File: src/rtl/text_pkg.sv
// -----------------------------------------------------------------------------
// text_pkg
// Shared constants and helpers for the text-mode pixel generator.
//   CHAR_W / CHAR_H   : character cell size in pixels (8 x 16)
//   TEXT_*_DEF        : default text-grid geometry and address widths
//   PIPE_LAT          : input-sample to pixel-out latency in clock cycles
//   FONT_STAGE        : cycle at which the font address is formed
// -----------------------------------------------------------------------------
package text_pkg;

  localparam int CHAR_W          = 8;
  localparam int CHAR_H          = 16;
  localparam int TEXT_COLS_DEF   = 80;
  localparam int TEXT_ROWS_DEF   = 30;
  localparam int TADDR_WIDTH_DEF = 12;
  localparam int FADDR_WIDTH_DEF = 11;
  localparam int CODE_W          = 7;
  localparam int PIPE_LAT        = 5;
  localparam int FONT_STAGE      = 2;
  localparam int FRAME_CNT_W     = 6;

  // Timing strobes travel together down one delay line.
  typedef struct packed {
    logic de;
    logic hs;
    logic vs;
  } sync_t;

  // row * 80 as (row << 6) + (row << 4); keeps a multiplier out of the
  // address path for the standard 80-column layout.
  function automatic logic [TADDR_WIDTH_DEF-1:0] row_base80(
    input logic [TADDR_WIDTH_DEF-1:0] row
  );
    return (row << 6) + (row << 4);
  endfunction

endpackage

File: src/rtl/pipe_delay.sv
// -----------------------------------------------------------------------------
// pipe_delay
// Fixed-length shift register used to realign h/v/de/hs/vs with the
// memory-read stages of the text pipeline.
//   clk_i : pixel clock
//   rst_i : synchronous active-high reset, clears every stage
//   d_i   : WIDTH-bit input sample
//   q_o   : d_i delayed by DEPTH cycles (DEPTH >= 1)
// -----------------------------------------------------------------------------
module pipe_delay #(
  parameter int WIDTH = 1,
  parameter int DEPTH = 1
) (
  input  logic             clk_i,
  input  logic             rst_i,
  input  logic [WIDTH-1:0] d_i,
  output logic [WIDTH-1:0] q_o
);

  logic [WIDTH-1:0] stage_q [DEPTH];

  // NOTE: the stages are reset like any other state (not left as a RAM-style
  // array) so a mid-frame reset cannot push stale timing out afterwards.
  always_ff @(posedge clk_i) begin
    if (rst_i) begin
      for (int i = 0; i < DEPTH; i++) stage_q[i] <= '0;
    end else begin
      // NOTE: non-blocking assignments make every stage read the value from
      // before this edge, so the loop order does not matter.
      stage_q[0] <= d_i;
      for (int i = 1; i < DEPTH; i++) stage_q[i] <= stage_q[i-1];
    end
  end

  assign q_o = stage_q[DEPTH-1];

endmodule

File: src/rtl/text_pixel_gen.sv
// -----------------------------------------------------------------------------
// text_pixel_gen
// Converts a raster position into a monochrome text-mode pixel using an
// external text buffer and font memory, both with registered reads.
// Pipeline (sample taken at cycle n):
//   n+1 text_addr_o   n+2 char_i   n+3 font_addr_o   n+4 font_i   n+5 pixel_o
// Ports:
//   clk_i, rst_i          : pixel clock, synchronous active-high reset
//   h_i, v_i              : pixel column / line
//   de_i, hs_i, vs_i      : timing strobes aligned with h_i/v_i
//   text_addr_o, char_i   : text-buffer address and returned character code
//   font_addr_o, font_i   : font-memory address and returned glyph row
//   pixel_o, de_o, hs_o, vs_o : pixel and timing, all delayed by 5 cycles
// Optional feature (macro TEXT_CURSOR_EN): blinking underline cursor with
//   cursor_en_i, cursor_col_i, cursor_row_i and a vsync-driven frame counter.
// -----------------------------------------------------------------------------
module text_pixel_gen
  import text_pkg::*;
#(
  parameter int TEXT_COLS   = TEXT_COLS_DEF,
  parameter int TEXT_ROWS   = TEXT_ROWS_DEF,
  parameter int TADDR_WIDTH = TADDR_WIDTH_DEF,
  parameter int FADDR_WIDTH = FADDR_WIDTH_DEF
) (
  input  logic                   clk_i,
  input  logic                   rst_i,
  input  logic [9:0]             h_i,
  input  logic [9:0]             v_i,
  input  logic                   de_i,
  input  logic                   hs_i,
  input  logic                   vs_i,
`ifdef TEXT_CURSOR_EN
  input  logic                   cursor_en_i,
  input  logic [6:0]             cursor_col_i,
  input  logic [4:0]             cursor_row_i,
`endif
  output logic [TADDR_WIDTH-1:0] text_addr_o,
  input  logic [7:0]             char_i,
  output logic [FADDR_WIDTH-1:0] font_addr_o,
  input  logic [7:0]             font_i,
  output logic                   pixel_o,
  output logic                   de_o,
  output logic                   hs_o,
  output logic                   vs_o
);

  localparam int HBIT_W = $clog2(CHAR_W);     // pixel-in-cell bits of h
  localparam int GROW_W = $clog2(CHAR_H);     // glyph-row bits of v
  localparam int ROW_W  = $clog2(TEXT_ROWS);  // text-row bits of v

`ifdef TEXT_CURSOR_EN
  // The cursor needs the full cell coordinate at the pixel stage.
  localparam int HD_W = 10;
  localparam int VD_W = 9;
`else
  localparam int HD_W = HBIT_W;
  localparam int VD_W = GROW_W;
`endif

  // ---------------------------------------------------------------------------
  // Delay lines
  // ---------------------------------------------------------------------------
  logic [VD_W-1:0] v_d2;
  logic [HD_W-1:0] h_d4;
  sync_t           ctl_in;
  sync_t           ctl_d4;

  assign ctl_in = '{de: de_i, hs: hs_i, vs: vs_i};

  pipe_delay #(.WIDTH(VD_W), .DEPTH(FONT_STAGE)) u_v_dly (
    .clk_i (clk_i),
    .rst_i (rst_i),
    .d_i   (v_i[VD_W-1:0]),
    .q_o   (v_d2)
  );

  pipe_delay #(.WIDTH(HD_W), .DEPTH(PIPE_LAT - 1)) u_h_dly (
    .clk_i (clk_i),
    .rst_i (rst_i),
    .d_i   (h_i[HD_W-1:0]),
    .q_o   (h_d4)
  );

  // The fifth stage of de/hs/vs is the output register below, in step with
  // pixel_o.
  pipe_delay #(.WIDTH($bits(sync_t)), .DEPTH(PIPE_LAT - 1)) u_ctl_dly (
    .clk_i (clk_i),
    .rst_i (rst_i),
    .d_i   (ctl_in),
    .q_o   (ctl_d4)
  );

  // ---------------------------------------------------------------------------
  // Text-buffer address: row * TEXT_COLS + column
  // ---------------------------------------------------------------------------
  logic [ROW_W-1:0]       row;
  logic [TADDR_WIDTH-1:0] row_base;

  // Blanking lines are addressed too; v_i[8:4] = 31 still fits the width.
  assign row = v_i[GROW_W +: ROW_W];

  if (TEXT_COLS == 80) begin : g_base80
    assign row_base = TADDR_WIDTH'(row_base80(TADDR_WIDTH_DEF'(row)));
  end else begin : g_base_mul
    assign row_base = TADDR_WIDTH'(row * TEXT_COLS);
  end

  // ---------------------------------------------------------------------------
  // Next-state logic and registers
  // ---------------------------------------------------------------------------
  logic [TADDR_WIDTH-1:0] text_addr_q, text_addr_d;
  logic [FADDR_WIDTH-1:0] font_addr_q, font_addr_d;
  logic                   pixel_q, pixel_d;
  logic                   de_q, hs_q, vs_q;
  logic [HBIT_W-1:0]      bit_sel;
  logic                   cursor_hit;

`ifdef TEXT_CURSOR_EN
  logic [VD_W-1:0]        v_d4;
  logic                   vs_prev_q;
  logic [FRAME_CNT_W-1:0] frame_cnt_q, frame_cnt_d;

  // Line number continued to the pixel stage for the cell/glyph-row match.
  pipe_delay #(.WIDTH(VD_W), .DEPTH(PIPE_LAT - 1 - FONT_STAGE)) u_v_dly2 (
    .clk_i (clk_i),
    .rst_i (rst_i),
    .d_i   (v_d2),
    .q_o   (v_d4)
  );
`endif

  always_comb begin
    // NOTE: every combinational output gets a value before any condition,
    // so no latches can be inferred.
    text_addr_d = row_base + TADDR_WIDTH'(h_i[9:3]);
    // Character bit 7 is not part of the font index.
    font_addr_d = FADDR_WIDTH'({char_i[CODE_W-1:0], v_d2[GROW_W-1:0]});
    // Glyph bit 7 is the leftmost pixel of the cell.
    bit_sel     = HBIT_W'(CHAR_W - 1) - h_d4[HBIT_W-1:0];
    cursor_hit  = 1'b0;
`ifdef TEXT_CURSOR_EN
    frame_cnt_d = frame_cnt_q + FRAME_CNT_W'(vs_i & ~vs_prev_q);
    // Underline on glyph rows 14-15, blinking with counter bit 5.
    cursor_hit  = cursor_en_i & frame_cnt_q[FRAME_CNT_W-1] & ctl_d4.de
                & (h_d4[9:3] == cursor_col_i)
                & (v_d4[8:4] == cursor_row_i)
                & (v_d4[3:0] >= 4'd14);
`endif
    pixel_d     = (font_i[bit_sel] & ctl_d4.de) ^ cursor_hit;
  end

  always_ff @(posedge clk_i) begin
    if (rst_i) begin
      text_addr_q <= '0;
      font_addr_q <= '0;
      pixel_q     <= 1'b0;
      de_q        <= 1'b0;
      hs_q        <= 1'b0;
      vs_q        <= 1'b0;
`ifdef TEXT_CURSOR_EN
      vs_prev_q   <= 1'b0;
      frame_cnt_q <= '0;
`endif
    end else begin
      text_addr_q <= text_addr_d;
      font_addr_q <= font_addr_d;
      pixel_q     <= pixel_d;
      de_q        <= ctl_d4.de;
      hs_q        <= ctl_d4.hs;
      vs_q        <= ctl_d4.vs;
`ifdef TEXT_CURSOR_EN
      vs_prev_q   <= vs_i;
      frame_cnt_q <= frame_cnt_d;
`endif
    end
  end

  assign text_addr_o = text_addr_q;
  assign font_addr_o = font_addr_q;
  assign pixel_o     = pixel_q;
  assign de_o        = de_q;
  assign hs_o        = hs_q;
  assign vs_o        = vs_q;

  // Input bits that the address arithmetic deliberately ignores.
  logic unused_in;
  assign unused_in = ^{char_i[CHAR_W-1], v_i};

endmodule

File: config.mk
export PLATFORM = asap7
export DESIGN_NAME = text_pixel_gen
export DESIGN_NICKNAME = d
export VERILOG_FILES = /design/src/rtl/text_pkg.sv /design/src/rtl/pipe_delay.sv /design/src/rtl/text_pixel_gen.sv
export SDC_FILE = /design/constraint.sdc
export NUM_CORES = 1
export LEC_CHECK = 0
export ABC_AREA = 1
export BUFFER_PORTS_ARGS = -buffer_cell BUFx2_ASAP7_75t_R
export CORE_ASPECT_RATIO = 1.1
export CORE_MARGIN = 1
export CORE_UTILIZATION = 56
export CORNER = TC
export CTS_CLUSTER_SIZE = 10
export DETAILED_ROUTE_END_ITERATION = 10
export PLACE_DENSITY = 0.86
export SYNTH_ARGS = -nofsm -noshare
export SYNTH_HDL_FRONTEND = slang
export SYNTH_HIERARCHICAL = 1
export SYNTH_MINIMUM_KEEP_SIZE = 0
export SYNTH_SLANG_ARGS = --single-unit
File: constraint.sdc
# times in ps, capacitances in fF
create_clock -name clk_i -period 780 [get_ports clk_i]
set_input_delay 39 -clock clk_i [delete_from_list [all_inputs] [get_ports clk_i]]
set_output_delay 39 -clock clk_i [all_outputs]
set_load 2 [all_outputs]
Word level (Yosys, flattened, before mapping) --
Memories as Yosys holds them, arrays and structs flattened. A register that Yosys moved wholly into a read port is not among the register bits. Index checks and enable logic that the tools add are counted.
Operators by class: multiplexer cells 15, bitwise gates (word level) 11, add/subtract/negate cells 3, $lt $le $gt $ge 1
Operators by type and width (count):
- $mux 3 | 8
- $add 11x9->12 | 1
- $add 12x7->12 | 1
- $or 1x1->1 | 10
- $mux 4 | 2
- $lt 3x4->1 const B | 1
- $mux 1 | 4
- $bmux 1 s3 | 1
- $sub 3x3->3 const A | 1
- $and 1x1->1 | 1
Word-level totals: logic and storage cells 39, output and inout bits 27, bits in writable memories 32, flip-flop bits (word level) 27, memories kept 3, bits of input ports 41
Memories:
- u_ctl_dly.stage_q | depth 4, bits a word 3, read ports 4, clocked after Yosys merged registers in 0, wr ports 4, RTL line pipe_delay.sv:20 | logic [WIDTH-1:0] stage_q [DEPTH];
- u_h_dly.stage_q | depth 4, bits a word 3, read ports 4, clocked after Yosys merged registers in 0, wr ports 4, RTL line pipe_delay.sv:20
- u_v_dly.stage_q | depth 2, bits a word 4, read ports 2, clocked after Yosys merged registers in 1, wr ports 2, RTL line pipe_delay.sv:20

Logic depth before layout (Yosys ltp) --
Gate-level depths: netlist of the first run. An unclocked memory read counts as a cell.
word-level depth 5, gate-level depth with buffers 9, gate-level depth less buffers 9

Cells and area by module --
The synthesis of the first run kept the hierarchy.
Modules (own cells, without submodules):
- text_pixel_gen | area an instance 17.423 sq um, instances 1, cells each 140, sequential area each 7.873 sq um
- pipe_delay (u_ctl_dly ...) | area an instance 5.657 sq um, instances 2, cells each 31, sequential area each 3.499 sq um
- pipe_delay (u_v_dly) | area an instance 4.403 sq um, instances 1, cells each 29, sequential area each 2.333 sq um

Worst setup path after synthesis of the first run --
OpenSTA, ideal clock, no wires.
path type input port to flip-flop, start point in v_i[4], end point reg text_addr_q[10] (netlist: text_addr_o[10]), stages 9, library setup time 20.3 ps, path buffers 0, data arrival time 267.7 ps, required time 759.7 ps, slack 492.0 ps, path through INVx1 -> FAx1 -> INVx1 -> NOR2x1 -> FAx1 -> AOI21x1 -> AOI21x1 -> OAI21x1 -> NOR2x2
On the way: word-level cells in the longest chain between the ends 2
RTL lines:
- from (decl) | RTL line text_pixel_gen.sv:28 | input logic [9:0] v_i,
- $add 11x9->12 | RTL line text_pkg.sv:34 | return (row << 6) + (row << 4);
- $add 12x7->12 | RTL line text_pixel_gen.sv:135 | text_addr_d = row_base + TADDR_WIDTH'(h_i[9:3]);
- to (signal assigned) | RTL line text_pixel_gen.sv:165 | text_addr_q <= text_addr_d;
- to (decl) | RTL line text_pixel_gen.sv:111 | logic [TADDR_WIDTH-1:0] text_addr_q, text_addr_d;
Every way passes these cells. A chain may end at the register's enable or synchronous reset.

==> run metrics, run 1 <==
outcome finished, final reports clean; area grow syn2layout 26.9%; peak fanout along the critical path 37; setup bufs post-CTS 0; vias in the first global route 1,899; post-synthesis cell type count 23; area fraction in compound gates after synthesis 6.78%; CTS Sinks 59; CP Capture Type flop; design area 42.0 um2; Placer Congestion 0.490; Fmax 3.26 GHz; die area 94.0 um2; Clock Path Buffers 2; number of I/O pins 68; DRT Pass-1 Iters 4; # H-tree levels 3; Post-Synthesis Cell Area 33.1 um2; RSZ-0062 raised after global routing false; adder-cell area share of the yosys netlist 1.85%; post-layout net count 368; first-pass GRT wire length 772 um; clock-pin slew on the worst setup and hold paths 33 ps; post-synthesis register bit count 59; largest family of logic cells by synthesized area simple AND/OR/NAND/NOR gates; Cells on Worst Hold Path 4; Post-Syn Nets 275; GRT Overall Usage 6.49%; Clock Latency Late Sink 62 ps; vias per inst 4.68; R2R depth 5; critical path class in2reg; PortBufs 65; worst min path class in2reg; # DRC 0; FF/Latch Area 17.2 um2; flop-to-flop setup slack 610 ps; WL final 432 um; wire per inst 1.12 um; final slew viol count 0; via count 1,812; sequential area share after synthesis 51.9%; Post-Syn Instances 231; layout cell share with drive strength beyond 1 52.6%; worst hold start vs_i; Die Span Y 10.1 um; Core Rows 29; Clock Skew 4.86 ps; CTS tree done; Synthesis Warnings 35; Simple-Gate Fraction of Synth Area 25.4%; PD cells 4580 mW/mm2; Detailed Place HPWL 316 um; max cap viols 0; Setup-failing EPs final 0; measured slew at the worst slew-check pin 227 ps; initial DRC count 16; initial core utilization 58.1%; Hold Vio Cnt, Final 0; Lkg Pwr 34.3 nW; # fillers 263; Avg Inst Size Synth 0.143 um2; reg2reg start u_h_dly/stage_q[3][0]; setup tns final 0 ps; period utilization 39.4%; Max-slew headroom 29.0%; Worst EP required 827 ps; Post-DP Area 38.4 um2; VDD IR max 1100 uV; minimum clock period 307 ps; end of the worst hold path u_ctl_dly/stage_q[0][0]; Worst EP arrival 354 ps; Multi-input gate area 11.9 um2; GRT overflow 0; CP startpoint kind primary input; xor and xnor area share after synthesis 1.98%; post-route ant nets 0; CTS root buf BUFx2; total CTS buffers 9; RR Endpoint pixel_o; n_diodes 0; Core Area 57.1 um2; Die X-Extent 9.33 um; Critical path origin rst_i; pin count of the biggest net entering global routing 38
report_power, final:
group	internal (W)	leakage (nW)	switching, W	total, W
sequential	0.0000928	13.3	0.00000189	0.0000947
clock	0.0000334	2.25	0.0000372	0.0000706
combinational	0.0000134	18.8	0.0000140	0.0000274
critical path, cell delays in order:
cell and delay (ps):
BUFx2 15, BUFx3 85, INVx1 128, AND2x2 47, OAI21x1 13, NOR2x1 12
per-layer routing:
metal | global-route usage, % | wire length [um]
M5 | 4.65 | 34
M6 | 0 | 0
M2 | 13.1 | 163
M4 | 2.30 | 33
M3 | 12.2 | 200
M7 | 0 | 0
worst max path at each step:
| stage | to | slack, ps |
|---|---|---|
| finish | pixel_o | 473 |
| CTS | pixel_o | 475 |
| detailed placement | pixel_o | 406 |
| floorplan | text_addr_o[10] | 492 |
| global placement | pixel_o | 405 |
| global route | pixel_o | 463 |
synthesized netlist by cell type, drive strengths merged:
library cell  count  area (um2)
NOR2             41        5.34
AND3              3       0.277
AND2             23        2.07
XOR2              3       0.496
FA                3       0.612
DFFHQN           59        17.2
XNOR2             1       0.160
AOI211            1       0.175
BUF              10        1.30
OAI21             6       0.700
INV              61        2.70
AO21              2       0.175
OA21              6       0.612
AOI21             5       0.583
NOR3              1       0.160
NAND2             6       0.583
sequential cells by signal, summed over array words and instances, names as in the netlist:
register           flops
text_addr_o           12
pixel_o                1
de_o                   1
u_v_dly/stage_q        8
font_addr_o           11
u_h_dly/stage_q       12
hs_o                   1
vs_o                   1
u_ctl_dly/stage_q     12
cells in the final DEF (no fill, tap or decap):
cell type	netlist	final
FAx1	3	3
AOI21x1	5	5
INVx6	0	1
AND3x1	2	2
OA21x2	6	6
INVx1	60	60
NOR2x2	30	30
BUFx2	7	100
INVx5	0	3
AOI211x1	1	1
INVx3	1	2
BUFx10	0	1
XNOR2x2	1	1
XOR2x2	2	2
XOR2x1	1	1
OAI21x1	6	6
NOR2x1	11	11
NAND2x1	5	5
NAND2x2	1	1
BUFx3	0	1
AND2x2	22	22
AO21x1	2	2
BUFx24	0	1
NOR3x1	1	1
AND2x4	1	1
AND3x2	1	1
DFFHQNx1	59	59
layout make-up:
type	instances	share of cell area, %
tap	58	4.02
timing repair buffer	92	16.0
clock inverter	5	1.18
sequential	59	40.9
multi-input combinational	101	28.4
inverter	61	6.41
clock buffer	11	3.09
kinds of logic (layout without fill, tap and decap cells):
group / count (synthesis) / in the layout
simple gates: 74 / 74
buf+inv: 71 / 169
xor+xnor: 4 / 4
flops: 59 / 59
compound gates: 20 / 20
fa+ha+maj: 3 / 3
what timing repair did:
item | CTS | global route
resized for setup | 0 | 0
hold buffers | 24 | 2
endpoints found under the hold margin | 23 | 2
through the flow:
step | power, W | cells | util, % | setup slack [ps] | hold WS, ps
5_1_grt | 0.000198 | 387 | 73.7 | 463 | 1.40
3_3_place_gp | 0.000123 | 345 | 67.2 | 405 | 53.7
6_report | 0.000193 | 387 | 73.7 | 473 | 5.36
2_1_floorplan | 0.000117 | 231 | - | 492 | 36.1
4_1_cts | 0.000193 | 385 | 73.4 | 475 | 0.792
3_5_place_dp | 0.000124 | 345 | 67.2 | 406 | 54.3
Note: power is estimated with default switching activity, not from simulation.
==> inputs of run 2 (changes only) <==
Settings changed: CORE_UTILIZATION 56 to 53, PLACE_DENSITY 0.86 to 0.83.
Clock period 780 ps to 290 ps, I/O delays scaled along.
==> run metrics, run 2 (synthesis gave the netlist of run 1 again) <==
GRT Overall Usage 6.62% (was 6.49%); RR Endpoint pixel_o (unchanged); Max-slew headroom 67.3% (was 29.0%); layout cell share with drive strength beyond 1 59.6% (was 52.6%); n_diodes 0 (unchanged); post-layout net count 425 (was 368); CP Capture Type flop (unchanged); WL final 492 um (was 432 um); minimum clock period 242 ps; vias per inst 4.75 (was 4.68); worst hold start v_i[5] (was vs_i); first-pass GRT wire length 824 um (was 772 um); DRT Pass-1 Iters 2 (was 4); pin count of the biggest net entering global routing 22 (was 38); Core Area 60.8 um2 (was 57.1 um2); CP startpoint kind primary input (unchanged); slowest cell delay on critical path 74 ps (was 128 ps); Clock Path Buffers 2 (unchanged); Placer Congestion 0.483 (was 0.490); max cap viols 0 (unchanged); via count 2,117 (was 1,812); worst-path cell chain BUFx2, BUFx2, INVx1, FAx1, INVx1, NOR2x1, FAx1, AOI21x1, AOI21x1, OAI21x1, NOR2x2 (was BUFx2, BUFx3, INVx1, AND2x2, OAI21x1, NOR2x1); area grow syn2layout 38.3% (was 26.9%); post-route ant nets 0 (unchanged); Lkg Pwr 37.6 nW (was 34.3 nW); WHS 7.70 ps (was 5.36 ps); Setup-failing EPs final 0 (unchanged); CTS Sinks 59 (unchanged); Core Rows 30 (was 29); post-CTS resize count 0 (unchanged); outcome finished, final reports clean (unchanged); flop-to-flop setup slack 90 ps (was 610 ps); measured slew at the worst slew-check pin 105 ps (was 227 ps); Clock Latency Late Sink 62 ps (about the same); number of I/O pins 68 (unchanged); delay-heaviest family, CP adder cells (was buffers and inverters); setup bufs post-CTS 0 (unchanged); final slew viol count 0 (unchanged); Clock Skew 5.99 ps (was 4.86 ps); total CTS buffers 9 (unchanged); placed cell count 352 (was 345); period utilization 83.4%; CTS root buf BUFx2 (unchanged); # DRC 0 (unchanged); VDD IR max 2780 uV (was 1100 uV); Worst EP required 336 ps (was 827 ps); clock-pin slew on the worst setup and hold paths 33 ps (about the same); CTS tree done (unchanged); initial core utilization 54.5% (was 58.1%); vias in the first global route 2,150 (was 1,899); Fmax 4.14 GHz; Buf/Inv on CP 4 (was 3); RSZ-0062 raised after global routing false (unchanged); Non-Filler Instances 446 (was 387); die area 98.2 um2 (was 94.0 um2); Die X-Extent 9.54 um (was 9.33 um); Cells on Worst Hold Path 4 (unchanged); worst min path class in2reg (unchanged); end of the worst hold path text_addr_o[5] (was u_ctl_dly/stage_q[0][0]); PD cells 10,500 mW/mm2 (was 4580 mW/mm2); slowest CP cell FAx1 (was INVx1); critical path class in2reg (unchanged); Hold Vio Cnt, Final 0 (unchanged); Detailed Place HPWL 318 um (was 316 um); Util after Layout 75.4% (was 73.7%); most frequent cells in the layout 153 x BUFx2, 60 x INVx1, 59 x DFFHQNx1, 30 x NOR2x2, 22 x AND2x2 (was 100 x BUFx2, 60 x INVx1, 59 x DFFHQNx1, 30 x NOR2x2, 22 x AND2x2); # hold bufs at CTS 66 (was 24); commonest non-fill, non-tap cell in the layout BUFx2 (unchanged); initial DRC count 35 (was 16); peak fanout along the critical path 3 (was 37); GRT overflow 0 (unchanged); # H-tree levels 3 (unchanged); PortBufs 65 (unchanged); Die Span Y 10.3 um (was 10.1 um); reg2reg start u_h_dly/stage_q[3][0] (unchanged); Worst EP arrival 287 ps (was 354 ps); wire per inst 1.10 um (was 1.12 um); R2R depth 8 (was 5)
[run 2: cell count changes in the layout (fill, tap and decap cells not counted), sizes merged]
cell	delta
BUF	+56
INV	+1
[run 2: metrics by stage]
stage	area [um2]	power [W]	setup slack [ps]	setup TNS, ps
6_report	45.8	0.000480	48.2	0
5_1_grt	45.8	0.000494	38.6	0
4_1_cts	45.0	0.000479	48.7	0
3_5_place_dp	38.9	0.000335	-3.04	-3.04
3_3_place_gp	38.9	0.000334	1.15	0
2_1_floorplan	33.1	0.000315	26.5	0
[run 2: how the worst max path moves through the flow]
stage,cells after the start,slack [ps],startpoint,end
after floorplan,9,26,v_i[4],text_addr_o[10]
after global placement,10,1,v_i[4],text_addr_o[10]
after detailed placement,10,-3,v_i[4],text_addr_o[10]
after CTS,11,49,v_i[4],text_addr_o[10]
after global routing,11,39,v_i[4],text_addr_o[10]
final,11,48,v_i[4],text_addr_o[10]
[run 2: final cells by class]
cell class / count / area (um2)
clock buffers: 10 / 0.729
multi-input cells: 101 / 11.9
clock inverters: 6 / 0.496
repair buffers: 149 / 11.0
inverters: 61 / 2.70
flip-flops and latches: 59 / 17.2
fillers: 276 / 15.0
well taps: 60 / 1.75
[run 2: power breakdown]
| part | total, W | leakage, nW | internal, W | switching, W |
|---|---|---|---|---|
| sequential | 0.000255 | 13.3 | 0.000250 | 0.00000515 |
| clock | 0.000137 | 1.24 | 0.0000442 | 0.0000924 |
| combinational | 0.0000879 | 23.1 | 0.0000465 | 0.0000414 |
| total | 0.000480 | 37.6 | 0.000340 | 0.000139 |
[run 2: layer usage]
metal  vias to the layer above  global-route usage (%)  wire length [um]
M7                           -                       0                 0
M6                           0                       0                 0
M5                           0                    4.86                36
M4                          36                    3.27                50
M3                          98                    12.9               237
M2                        1040                    11.6               167
M1                         943                       -                 -
[run 2: worst reg2reg max path: stages (launching register included)]
cell and delay [ps]:
DFFHQNx1 54, INVx1 21, OA21x2 29, OAI21x1 12
NAND2x1 13, OAI21x1 10, BUFx2 20, NOR2x1 10
BUFx2 19
